--- config.mk ---
export PLATFORM = asap7
export DESIGN_NAME = nibble_serial_adder_ctrl
export DESIGN_NICKNAME = d
export VERILOG_FILES = /design/src/rtl/nibble_pkg.sv /design/src/rtl/nibble_adder.sv /design/src/rtl/nibble_serial_adder_ctrl.sv
export SDC_FILE = /design/constraint.sdc
export NUM_CORES = 1
export LEC_CHECK = 0
export BUFFER_PORTS_ARGS = -buffer_cell BUFx4_ASAP7_75t_R
export CAP_MARGIN = 20
export CELL_PAD_IN_SITES_DETAIL_PLACEMENT = 1
export CELL_PAD_IN_SITES_GLOBAL_PLACEMENT = 1
export CORE_UTILIZATION = 40
export CORNER = BC
export CTS_BUF_LIST = BUFx4_ASAP7_75t_R
export DETAILED_ROUTE_END_ITERATION = 12
export GPL_TIMING_DRIVEN = 0
export HOLD_SLACK_MARGIN = 2.0
export PLACE_DENSITY = 0.73
export SETUP_SLACK_MARGIN = 40.0
export SYNTH_ARGS = -nofsm -noshare
export SYNTH_HDL_FRONTEND = slang
export SYNTH_SLANG_ARGS = --single-unit
--- constraint.sdc ---
# times in ps, capacitances in fF
create_clock -name clk -period 980 [get_ports clk]
set_input_delay 98 -clock clk [delete_from_list [all_inputs] [get_ports clk]]
set_output_delay 98 -clock clk [all_outputs]
set_load 3 [all_outputs]
--- src/rtl/nibble_pkg.sv ---
// nibble_pkg: shared constants, FSM states and index sizing for the nibble-serial adder.
package nibble_pkg;

    localparam int NIBBLE_W = 4;

    typedef enum logic [1:0] {
        IDLE,
        RUN,
        DONE
    } state_e;

    function automatic int idx_w(input int n);
        return (n > 1) ? $clog2(n) : 1;
    endfunction

endpackage

--- src/rtl/nibble_adder.sv ---
// nibble_adder: 4-bit ripple-carry adder built from four full-adder cells.
module nibble_adder
    import nibble_pkg::*;
(
    input  logic [NIBBLE_W-1:0] x,
    input  logic [NIBBLE_W-1:0] y,
    input  logic                ci,
    output logic [NIBBLE_W-1:0] s,
    output logic                co
);

    logic [NIBBLE_W:0] c;

    assign c[0] = ci;

    for (genvar i = 0; i < NIBBLE_W; i++) begin : g_fa
        assign s[i]   = x[i] ^ y[i] ^ c[i];
        assign c[i+1] = (x[i] & y[i]) | (c[i] & (x[i] ^ y[i]));
    end

    assign co = c[NIBBLE_W];

endmodule

--- src/rtl/nibble_serial_adder_ctrl.sv ---
// nibble_serial_adder_ctrl: WIDTH-bit add/subtract sequenced one nibble per clock
// through a single shared 4-bit adder, with a start/busy/done handshake.
module nibble_serial_adder_ctrl
    import nibble_pkg::*;
#(
    parameter int WIDTH = 16
) (
    input  logic             clk,
    input  logic             rst,
    input  logic             start,
    input  logic             sub,
    input  logic [WIDTH-1:0] a,
    input  logic [WIDTH-1:0] b,
    input  logic             cin,
    output logic             busy,
    output logic             done,
    output logic [WIDTH-1:0] sum,
    output logic             cout,
    output logic             ovf
);

    localparam int NIBBLES = WIDTH / NIBBLE_W;
    localparam int IDX_W   = idx_w(NIBBLES);

    state_e               state_q, state_d;
    logic [IDX_W-1:0]     idx_q, idx_d;
    logic                 carry_q, carry_d;
    logic [WIDTH-1:0]     a_q, a_d, b_q, b_d, sum_q, sum_d;
    logic                 cout_q, cout_d, ovf_q, ovf_d;
    logic [NIBBLE_W-1:0]  slice_s;
    logic                 slice_co;

    nibble_adder u_adder (
        .x  (a_q[idx_q*NIBBLE_W +: NIBBLE_W]),
        .y  (b_q[idx_q*NIBBLE_W +: NIBBLE_W]),
        .ci (carry_q),
        .s  (slice_s),
        .co (slice_co)
    );

    always_comb begin
        state_d = state_q;
        idx_d   = idx_q;
        carry_d = carry_q;
        a_d     = a_q;
        b_d     = b_q;
        sum_d   = sum_q;
        cout_d  = cout_q;
        ovf_d   = ovf_q;
        if (state_q == RUN) begin
            sum_d[idx_q*NIBBLE_W +: NIBBLE_W] = slice_s;
            carry_d = slice_co;
            if (idx_q == IDX_W'(NIBBLES - 1)) begin
                state_d = DONE;
                cout_d  = slice_co;
                // Sign of the final slice is the sign of the full result.
                ovf_d   = (a_q[WIDTH-1] == b_q[WIDTH-1]) && (slice_s[NIBBLE_W-1] != a_q[WIDTH-1]);
            end else begin
                idx_d = idx_q + 1'b1;
            end
        end else if (start) begin
            state_d = RUN;
            idx_d   = '0;
            a_d     = a;
            b_d     = sub ? ~b : b;
            carry_d = sub | cin;
        end else begin
            state_d = IDLE;
        end
    end

    always_ff @(posedge clk or posedge rst) begin
        if (rst) begin
            state_q <= IDLE;
            idx_q   <= '0;
            carry_q <= 1'b0;
            a_q     <= '0;
            b_q     <= '0;
            sum_q   <= '0;
            cout_q  <= 1'b0;
            ovf_q   <= 1'b0;
        end else begin
            state_q <= state_d;
            idx_q   <= idx_d;
            carry_q <= carry_d;
            a_q     <= a_d;
            b_q     <= b_d;
            sum_q   <= sum_d;
            cout_q  <= cout_d;
            ovf_q   <= ovf_d;
        end
    end

    assign busy = (state_q == RUN);
    assign done = (state_q == DONE);
    assign sum  = sum_q;
    assign cout = cout_q;
    assign ovf  = ovf_q;

endmodule

==> metrics.md, run 1 <==
| Metric | Value |
|---|---|
| Outcome | finished clean |
| DR iter-0 viols | 142 |
| Clk slew on worst S/H paths | 23 ps |
| Seq/Total Area, Yosys | 0.444 |
| Syn Area/Cell | 0.147 um^2 |
| Mapped Area | 47.0 um^2 |
| Tightest hold margin | roughly 39 ps |
| Top_reg_cell synth | DFFASRHQNx1 |
| Total track usage | 0.0740 |
| # IOs | 57 |
| Die Y | 12.8 um |
| # setup viols final | 0 |
| Avg WL per Cell | 1.87 um |
| Antenna-violating nets left | 0 |
| Final Skew | 3.74 ps |
| Vias in the first global route | around 3.3k |
| Slew @ Worst Pin | 104 ps |
| Register area | 20.8 um^2 |
| Critical path launch point type | register |
| Initial Utilization | 0.413 |
| H-tree depth | 2 |
| Min Tclk post-route | 389 ps |
| Final worst path period share | 0.397 |
| Cell taking the most area after synthesis | DFFASRHQNx1 |
| Quantity of hold-fixing buffers added after cts | 0 |
| Yosys cell types | 30 |
| Synth Instances | about 320 |
| Multi-input gate area | 21.1 um^2 |
| Max-slew violations | 0 |
| R2r worst-path depth | 13 |
| Share of layout cells above drive strength 1 | 0.365 |
| Pre-antenna DRT Iters | 4 |
| Crit path kind | reg2reg |
| Yosys top cell area share | 0.444 |
| Total CTS buffers | 5 |
| Vias | ~3.3k |
| Worst flop-to-flop path endpoint | ovf |
| Die Area | 165 um^2 |
| M3 WL post-DR | 486 um |
| Post-route cell area | between 50 and 60 um^2 |
| Cell Area, Placed | around 58 um^2 |
| Pwr dens | 9780 nW/um^2 |
| Top cells by count, synth | DFFASRHQNx1, INVx1, AOI21x1, OA211x2, BUFx2 |
| Crit path capture | ovf |
| Static leakage | 30.0 nW |
| Number of synthesized register bits | 55 |
| Worst min path class | reg2reg |
| Unrepaired setup endpoints after global routing | false |
| Worst path required time | around 1000 ps |
| CTS tree | done |
| Final Net Count | 478 |
| Yosys warnings | 1 |
| Total chip power | 0.000572 W |
| Reg2reg setup slack | 591 ps |
| Area contributors post-synth | DFFASRHQNx1, AOI21x1, OA211x2 |
| Clock Root Buffer | BUFx4 |
| Post_cts resized | 0 |
| FF-to-FF Start | idx_q[0] |
| FP Rows | 39 |
| Asr flop ratio synth | 1.00 |
| HPWL after DPL | 777 um |
| Max FO, Critical Path | 10 |
| Die width | 12.8 um |
| Diode count | 0 |
| Synthesis-to-finish area growth | 24.5% |
| Crit path launch | idx_q[0] |
| Setup total negative slack | 0 ps |
| Global placement routability congestion | 0.558 |
| CTS sink count | 55 |
| Largest net degree at the start of global routing | 23 |
| Core Region | 114 um^2 |
| Max Clk Rate | 2570 MHz |
| Post-route DRC | 0 |
| Max IR drop VDD | 3.02 mV |
| Wl on M2 | 383 um |
| Vias/cell | 6.37 |
| Clock Path Buffers | 2 |
| Final Hold Fails | 0 |
| Filler Cells Inserted | 773 |
| Slew HR | 0.675 |
| Endpoint class of the critical path | register |
| Aggregate global routing overflow | 0 |
| WL M4 | 64 um |
| Crit path DAT | 423 ps |
| Final wirelength | 964 um |
| IO buf count | 55 |
| First-pass GRT wire length | 1570 um |
| Postcts setup bufs | 0 |
| MaxCap Viol Count | 0 |
| Skew-Pair Late Insertion Delay | 46 ps |
## cells in the final DEF (no fill, tap or decap), types with 2 or more instances in the layout
cell type / Yosys / layout
XNOR2x2: 7 / 7
INVx3: 0 / 2
BUFx3: 7 / 7
DFFASRHQNx1: 55 / 55
XNOR2x1: 9 / 9
OA211x2: 43 / 43
AO21x1: 11 / 11
AND4x1: 3 / 3
AND3x1: 4 / 4
FAx1: 4 / 4
OR5x1: 2 / 2
AOI21x1: 43 / 43
NOR2x1: 3 / 3
OR4x1: 2 / 2
AND5x1: 12 / 12
NAND2x1: 12 / 12
BUFx2: 18 / 18
OAI21x1: 7 / 7
TIEHIx1: 1 / 55
AO31x2: 2 / 2
BUFx12f: 1 / 3
OR4x2: 2 / 2
BUFx4: 0 / 60
BUFx4f: 2 / 2
OA21x2: 3 / 3
INVx1: 55 / 55
OR2x2: 6 / 6
## where the power goes
| part | switching (W) | internal (W) | leakage (nW) |
|---|---|---|---|
| combinational | 0.000189 | 0.000156 | 22.7 |
| clock | 0.0000278 | 0.0000142 | 0.544 |
| sequential | 0.0000354 | 0.000150 | 6.72 |
| total | 0.000252 | 0.000320 | 30.0 |
## cells by family after synthesis
| logic type | count (synthesis) | synth area share |
|---|---|---|
| compound gates | 110 | 0.273 |
| buf+inv | 85 | 0.107 |
| flops | 55 | 0.444 |
| simple gates | 48 | 0.101 |
| xor+xnor | 16 | 0.0574 |
| fa+ha+maj | 4 | 0.0174 |
| other cells | 1 | 0.000931 |
## cell type report
| class | instances | area share |
|---|---|---|
| multi-input combinational | 178 | 0.360 |
| sequential | 55 | 0.356 |
| timing repair buffer | 57 | 0.105 |
| buffer | 29 | 0.0439 |
| inverter | 56 | 0.0421 |
| tie | 55 | 0.0411 |
| tap | 78 | 0.0389 |
| clock buffer | 5 | 0.00872 |
| clock inverter | 3 | 0.00399 |
## critical path, cell delays in order, from the launching register on
cell,delay [ps]
DFFASRHQNx1,53
INVx1,23
BUFx2,30
OA211x2,33
NOR2x1,13
FAx1,22
FAx1,22
INVx1,13
FAx1,18
INVx1,13
FAx1,72
INVx1,21
AND3x1,23
OA31x2,20
## through the flow
stage	worst slack, ps	instances	utilization
floorplan	643	373	-
global placement	603	506	0.503
detailed placement	598	508	0.508
CTS	596	516	0.514
global route	580	516	0.514
finish	591	516	0.514
## per-layer routing
metal  GRT usage  up-vias  share of wire
M7             0        -              0
M4        0.0231       33          0.066
M2         0.173     1859           0.40
M6             0        0              0
M1             -     1246              -
M3         0.147      148           0.50
M5        0.0193        0          0.031
## sequential cells by signal, indices dropped and copies added, names as in the netlist
name,cells
a_q,16
b_q,16
carry_q,1
cout,1
idx_q,2
ovf,1
state_q,2
sum,16
## how the worst min path moves through the flow
stage	endpoint	slack (ps)	depth (start not counted)	from
floorplan	b_q[10]	38	1	b_q[10]
global placement	b_q[11]	39	1	b_q[11]
detailed placement	b_q[8]	39	1	b_q[8]
CTS	a_q[14]	40	1	a_q[14]
global route	a_q[14]	41	1	a_q[14]
finish	b_q[11]	39	1	b_q[11]
Note: power is estimated with default switching activity, not from simulation.
==> run 2, diff against run 1 <==
--- a/config.mk
+++ b/config.mk
@@ -5,6 +5,7 @@
 export SDC_FILE = /design/constraint.sdc
 export NUM_CORES = 1
 export LEC_CHECK = 0
+export ABC_AREA = 1
 export BUFFER_PORTS_ARGS = -buffer_cell BUFx4_ASAP7_75t_R
 export CAP_MARGIN = 20
 export CELL_PAD_IN_SITES_DETAIL_PLACEMENT = 1
==> constraint.sdc (replaced) <==
# times in ps, capacitances in fF
create_clock -name clk -period 370 [get_ports clk]
set_input_delay 37 -clock clk [delete_from_list [all_inputs] [get_ports clk]]
set_output_delay 37 -clock clk [all_outputs]
set_load 3 [all_outputs]
==> metrics.md, run 2 <==
| Metric | Value |
|---|---|
| Setup total negative slack | 0 ps |
| Multi-input gate area | 22.1 um^2 |
| DR iter-0 viols | 17 |
| Aggregate global routing overflow | 0 |
| Max IR drop VDD | 14.5 mV |
| Area contributors post-synth | DFFASRHQNx1, NAND2x1, OAI21x1 |
| Initial Utilization | 0.415 |
| Outcome | finished clean |
| Vias/cell | between 5 and 6 |
| Quantity of hold-fixing buffers added after cts | 0 |
| Pre-CTS WS | 28.3 ps |
| Clk slew on worst S/H paths | 22 ps |
| Slew @ Worst Pin | 137 ps |
| H-tree depth | 2 |
| Crit path kind | reg2reg |
| HPWL after DPL | about 690 um |
| R2r worst-path depth | 17 |
| Unrepaired setup endpoints after global routing | true |
| Critical path's slowest cell | DFFASRHQNx1 |
| CTS tree | done |
| Vias in the first global route | 3002 |
| Reg2reg setup slack | 50 ps |
| Yosys cell types | 27 |
| # setup viols final | 0 |
| Mapped Area | approximately 47 um^2 |
| CP most frequent cell | FAx1 |
| Final wirelength | between 800 and 900 um |
| Share of layout cells above drive strength 1 | 0.285 |
| Asr flop ratio synth | 1.00 |
| Syn Area/Cell | 0.147 um^2 |
| Synth Instances | 321 |
| Worst hold stages | 3 |
| M3 WL post-DR | around 440 um |
| Crit path DAT | approximately 350 ps |
| CP max stage delay | 45 ps |
| Seq/Total Area, Yosys | 0.442 |
| Final worst path period share | 0.865 |
| Register area | roughly 21 um^2 |
| Count leader, synth | NAND2x1 |
| Final Hold Fails | 0 |
| Cell taking the most area after synthesis | DFFASRHQNx1 |
| Antenna-violating nets left | 0 |
| Static leakage | 30.5 nW |
| CTS sink count | 55 |
| Synthesis-to-finish area growth | 26.9% |
| Vias | 2851 |
| Global placement routability congestion | 0.528 |
| Max FO, Critical Path | 6 |
| Combinational Power Share | 0.651 |
| Clock Path Buffers | 2 |
| Crit path cell chain | BUFx12, NOR2x2, BUFx12f, NAND2x2, OAI21x1, NOR2x1, FAx1, FAx1, INVx1, FAx1, INVx1, FAx1, INVx1, BUFx6f, NOR3x1, NOR2x1, AOI21x1 |
| Pre-antenna DRT Iters | 3 |
| Min Tclk post-route | 320 ps |
| NetSw | 0.000787 W |
| Die Area | 165 um^2 |
| FF-to-FF Start | idx_q[0] |
| Die width | ~13 um |
| Max-slew violations | 0 |
| Worst min path class | in2reg |
| Total CTS buffers | 5 |
| Total track usage | 0.0674 |
| Clk pwr share | 0.065 |
| Number of synthesized register bits | 55 |
| Max Clk Rate | 3130 MHz |
| Pwr dens | 27400 nW/um^2 |
| Critical path launch point type | register |
| IO buf count | 55 |
| Worst path required time | a little over 400 ps |
| Final Skew | approximately 3.6 ps |
| Top_reg_cell synth | DFFASRHQNx1 |
| Min setup slack post-route | 50.0 ps |
| # IOs | between 50 and 60 |
| Worst flop-to-flop path endpoint | ovf |
| Wl on M2 | 329 um |
| Post-route DRC | 0 |
| Most frequent cells in the layout | NAND2x1, BUFx4, DFFASRHQNx1, TIEHIx1, INVx1 |
| Core Region | around 110 um^2 |
| Diode count | 0 |
| Filler Cells Inserted | 768 |
| Top cells by count, synth | NAND2x1, DFFASRHQNx1, INVx1 |
| Min-Delay Startpoint | a[5] |
| Most common cell after layout, fill and taps aside | NAND2x1 |
| WL M4 | 57 um |
| MaxCap Viol Count | 0 |
| Endpoint class of the critical path | register |
| Final Net Count | approximately 490 |
| Yosys warnings | 1 |
| Die Y | 12.9 um |
| Largest net degree at the start of global routing | 30 |
| Internal power | roughly 0.00085 W |
| Sw Ratio | 0.480 |
| FP Rows | 39 |
| Avg WL per Cell | approximately 1.6 um |
| Clock Root Buffer | BUFx4 |
| Sequential power share | 0.284 |
| Hold endpoint | a_q[5] |
| Yosys top cell area share | 0.442 |
| Skew-Pair Late Insertion Delay | 45 ps |
| First-pass GRT wire length | ~1400 um |
| Slew HR | 0.573 |
run 2: cell count changes after synthesis, moves of 10 or more:
cell	before	now
NAND2x1	12	80
OA211x2	43	0
AOI21x1	43	4
OAI21x1	7	39
NOR2x1	3	24
XOR2x2	0	16
BUFx2	18	3
AND5x1	12	0
AO21x1	11	1
run 2: worst max-delay path by stage:
stage | from | to | cells past startpoint
after floorplan | idx_q[0] | ovf | 16
after global placement | idx_q[0] | ovf | 16
after detailed placement | idx_q[0] | ovf | 16
after CTS | idx_q[0] | ovf | 17
after global routing | idx_q[0] | ovf | 17
final | idx_q[0] | ovf | 17
run 2: critical path: cells and delay by family (launching register included):
family	cells	cell delay [ps]
buf+inv	6	94
compound gates	2	18
flops	1	45
simple gates	5	51
fa+ha+maj	4	98
run 2: final cells by class:
| class | count | share of cell area |
|---|---|---|
| buffer | 14 | 0.0314 |
| clock buffer | 5 | 0.00853 |
| clock inverter | 3 | 0.00317 |
| inverter | 52 | 0.0407 |
| multi-input combinational | 199 | 0.369 |
| sequential | 55 | 0.348 |
| tap | 78 | 0.0380 |
| tie | 55 | 0.0402 |
| timing repair buffer | 69 | 0.121 |
run 2: stage by stage:
stage / hold WS, ps / power, W / std cells / utilization / instance area, um^2
after floorplan: 36.9 / 0.00127 / 375 / - / 49.5
after global placement: 37.9 / 0.00144 / 508 / 0.505 / 57.4
final: 8.42 / 0.00164 / 530 / 0.526 / 59.9
after detailed placement: 38.1 / 0.00145 / 509 / 0.508 / 57.7
after global routing: 6.02 / 0.00171 / 530 / 0.526 / 59.9
after CTS: 7.22 / 0.00161 / 519 / 0.516 / 58.6
run 2: layer usage:
metal | global-route usage | vias to the layer above | part of all wire
M5 | 0.0217 | 0 | 0.034
M7 | 0 | - | 0
M2 | 0.143 | 1551 | 0.39
M6 | 0 | 0 | 0
M3 | 0.144 | 103 | 0.51
M1 | - | 1168 | -
M4 | 0.0201 | 29 | 0.067
run 2: kinds of logic after synthesis:
logic type,count (synthesis),synth area share
AO/OA/AOI/OAI,59,0.151
XOR/XNOR,16,0.0544
adder cells (fa/ha/maj),4,0.0173
buffers and inverters,66,0.0915
flip-flops,55,0.442
other,1,0.000928
AND/OR/NAND/NOR,120,0.243
run 2: power by group through the flow:
stage               logic [W]  registers, W  clock network [W]
floorplan            0.000803      0.000468                  0
global placement     0.000967      0.000476                  0
detailed placement   0.000977      0.000477                  0
CTS                   0.00103      0.000468           0.000110
global route          0.00112      0.000475           0.000115
finish                0.00107      0.000467           0.000106
run 2: what timing repair did:
| item | in CTS | in global routing |
|---|---|---|
| hold endpoints to repair | 0 | 0 |
| setup endpoints to repair | 5 | 5 |
| pin swaps | 3 | 10 |
| gates resized for setup | 1 | 3 |
| setup buffers | 2 | 11 |
==> run 3, diff against run 2 <==
--- a/config.mk
+++ b/config.mk
@@ -5,7 +5,6 @@
 export SDC_FILE = /design/constraint.sdc
 export NUM_CORES = 1
 export LEC_CHECK = 0
-export ABC_AREA = 1
 export BUFFER_PORTS_ARGS = -buffer_cell BUFx4_ASAP7_75t_R
 export CAP_MARGIN = 20
 export CELL_PAD_IN_SITES_DETAIL_PLACEMENT = 1
==> metrics.md, run 3 (synthesized netlist as in run 1, its figures left out) <==
| Metric | Value |
|---|---|
| Cell Area, Placed | 57.8 um^2 |
| IO buf count | 55 |
| Pwr dens | 27200 nW/um^2 |
| Final Hold Fails | 0 |
| Quantity of hold-fixing buffers added after cts | 0 |
| Vias | ~3.3k |
| Crit path DAT | around 360 ps |
| Share of layout cells above drive strength 1 | 0.383 |
| Slew HR | 0.628 |
| HPWL after DPL | 787 um |
| Total track usage | 0.0774 |
| Min Tclk post-route | about 320 ps |
| Worst path required time | 409 ps |
| M4 usage in global routing | 0.0202 |
| Final Skew | 3.06 ps |
| NetSw | 0.000687 W |
| Sw Ratio | 0.425 |
| CTS sink count | 55 |
| Largest net degree at the start of global routing | 22 |
| Endpoint class of the critical path | register |
| Static leakage | 30.9 nW |
| Register area | 20.8 um^2 |
| Die Y | around 13 um |
| Vias in the first global route | around 3.3k |
| Sequential power share | 0.305 |
| Grt M2 use | 0.171 |
| Diode count | 0 |
| Die width | 12.8 um |
| Max FO, Critical Path | 10 |
| Initial Utilization | 0.413 |
| Clock Root Buffer | BUFx4 |
| Utilization after layout | 0.523 |
| WL M4 | 65 um |
| Post-route insts no fill | 524 |
| Final wirelength | about 990 um |
| Synthesis-to-finish area growth | 26.7% |
| Crit path kind | reg2reg |
| Pre-antenna DRT Iters | 4 |
| Clk pwr share | 0.066 |
| Core Region | 114 um^2 |
| Setup total negative slack | 0 ps |
| CTS tree | done |
| Outcome | finished clean |
| Critical path launch point type | register |
| FP Rows | 39 |
| Unrepaired setup endpoints after global routing | false |
| MaxCap Viol Count | 0 |
| Worst min path class | in2reg |
| Combinational Power Share | 0.629 |
| Total CTS buffers | 5 |
| Pre-CTS WS | -1.59 ps |
| Most frequent cells in the layout | BUFx4, DFFASRHQNx1, TIEHIx1, INVx1 |
| Die Area | 165 um^2 |
| Most common cell after layout, fill and taps aside | BUFx4 |
| Post-route cell area | around 60 um^2 |
| Clk slew on worst S/H paths | 22 ps |
| H-tree depth | 2 |
| Filler Cells Inserted | approximately 780 |
| Max Clk Rate | ~3100 MHz |
| Min setup slack post-route | roughly 51 ps |
| # setup viols final | 0 |
| Max-slew violations | 0 |
| Wl on M2 | 368 um |
| Avg WL per Cell | 1.89 um |
| Slew @ Worst Pin | 119 ps |
| First-pass GRT wire length | 1630 um |
| Skew-Pair Late Insertion Delay | 44 ps |
| Multi-input gate area | 21.1 um^2 |
| Antenna-violating nets left | 0 |
| Post-route DRC | 0 |
| GR peak layer | M2 |
| Aggregate global routing overflow | 0 |
| Final Net Count | 487 |
| Global placement routability congestion | about 0.55 |
| GR Util M3 | 0.163 |
| DR iter-0 viols | 93 |
| M3 WL post-DR | a little over 500 um |
| Max IR drop VDD | 8.34 mV |
| # IOs | 57 |
| Final worst path period share | 0.863 |
| Internal power | approximately 0.00093 W |
| Clock Path Buffers | 2 |
| Placed Cells | between 500 and 600 |
| Vias/cell | 6.37 |
[run 3: cell count changes in the layout (fill, tap and decap cells not counted), sizes merged, moves of 5 or more]
cell   change
AO21      +10
NAND2     -72
BUF       +13
XNOR2     +16
OR2        +5
AND5      +12
AOI22      -8
OAI21     -32
NOR2      -26
XOR2      -16
OA211     +43
AOI21     +39
[run 3: worst max-delay path, cell delays in order (launching register included)]
cell         delay (ps)
DFFASRHQNx1          56
BUFx6f               21
BUFx6f               15
OA211x2              26
NOR2x2               10
FAx1                 19
FAx1                 20
INVx1                14
FAx1                 17
INVx1                12
FAx1                 29
BUFx3                20
BUFx3                14
AND5x1               31
AOI21x1               8
[run 3: power groups by stage]
stage	logic (W)	registers, W	clock network [W]
2_1_floorplan	0.000742	0.000488	0
3_5_place_dp	0.000919	0.000503	0
6_report	0.00102	0.000493	0.000107
3_3_place_gp	0.000909	0.000502	0
4_1_cts	0.000943	0.000494	0.000110
5_1_grt	0.00106	0.000501	0.000116
[run 3: repair_timing]
action / CTS / global route
cloned: 0 / 0
setup buffers: 2 / 7
pin swaps: 1 / 5
setup endpoints to repair: 5 / 2
gates resized for setup: 0 / 7
[run 3: metal layers]
layer / vias to the layer above / share of wire
M3: 150 / 0.52
M6: 0 / 0
M4: 32 / 0.066
M2: 1889 / 0.37
M1: 1267 / -
M5: 0 / 0.039
M7: - / 0
[run 3: worst paths after layout]
check	from	end	slack, ps	depth (start not counted)
max	idx_q[1]	sum[11]	51	14
min	a[0]	a_q[0]	20	4
max reg2reg	idx_q[1]	sum[11]	51	14
min reg2reg	a_q[8]	a_q[8]	39	1
max in group asynchronous	rst	b_q[2]	259	4
min in group asynchronous	rst	sum[0]	23	2
[run 3: layout make-up]
class	instances	share of cell area
Timing Repair Buffer	66	0.116
Sequential cell	55	0.350
Tie cell	55	0.0404
Buffer	29	0.0470
Multi-Input combinational cell	178	0.355
Clock buffer	6	0.0103
Clock inverter	1	0.00122
Tap cell	78	0.0382
Inverter	56	0.0419
[run 3: through the flow]
step / hold slack, ps / power (W)
after global routing: 18.8 / 0.00168
final: 20.4 / 0.00162
after floorplan: 37.5 / 0.00123
after global placement: 38.8 / 0.00141
after detailed placement: 39.5 / 0.00142
after CTS: 19.7 / 0.00155
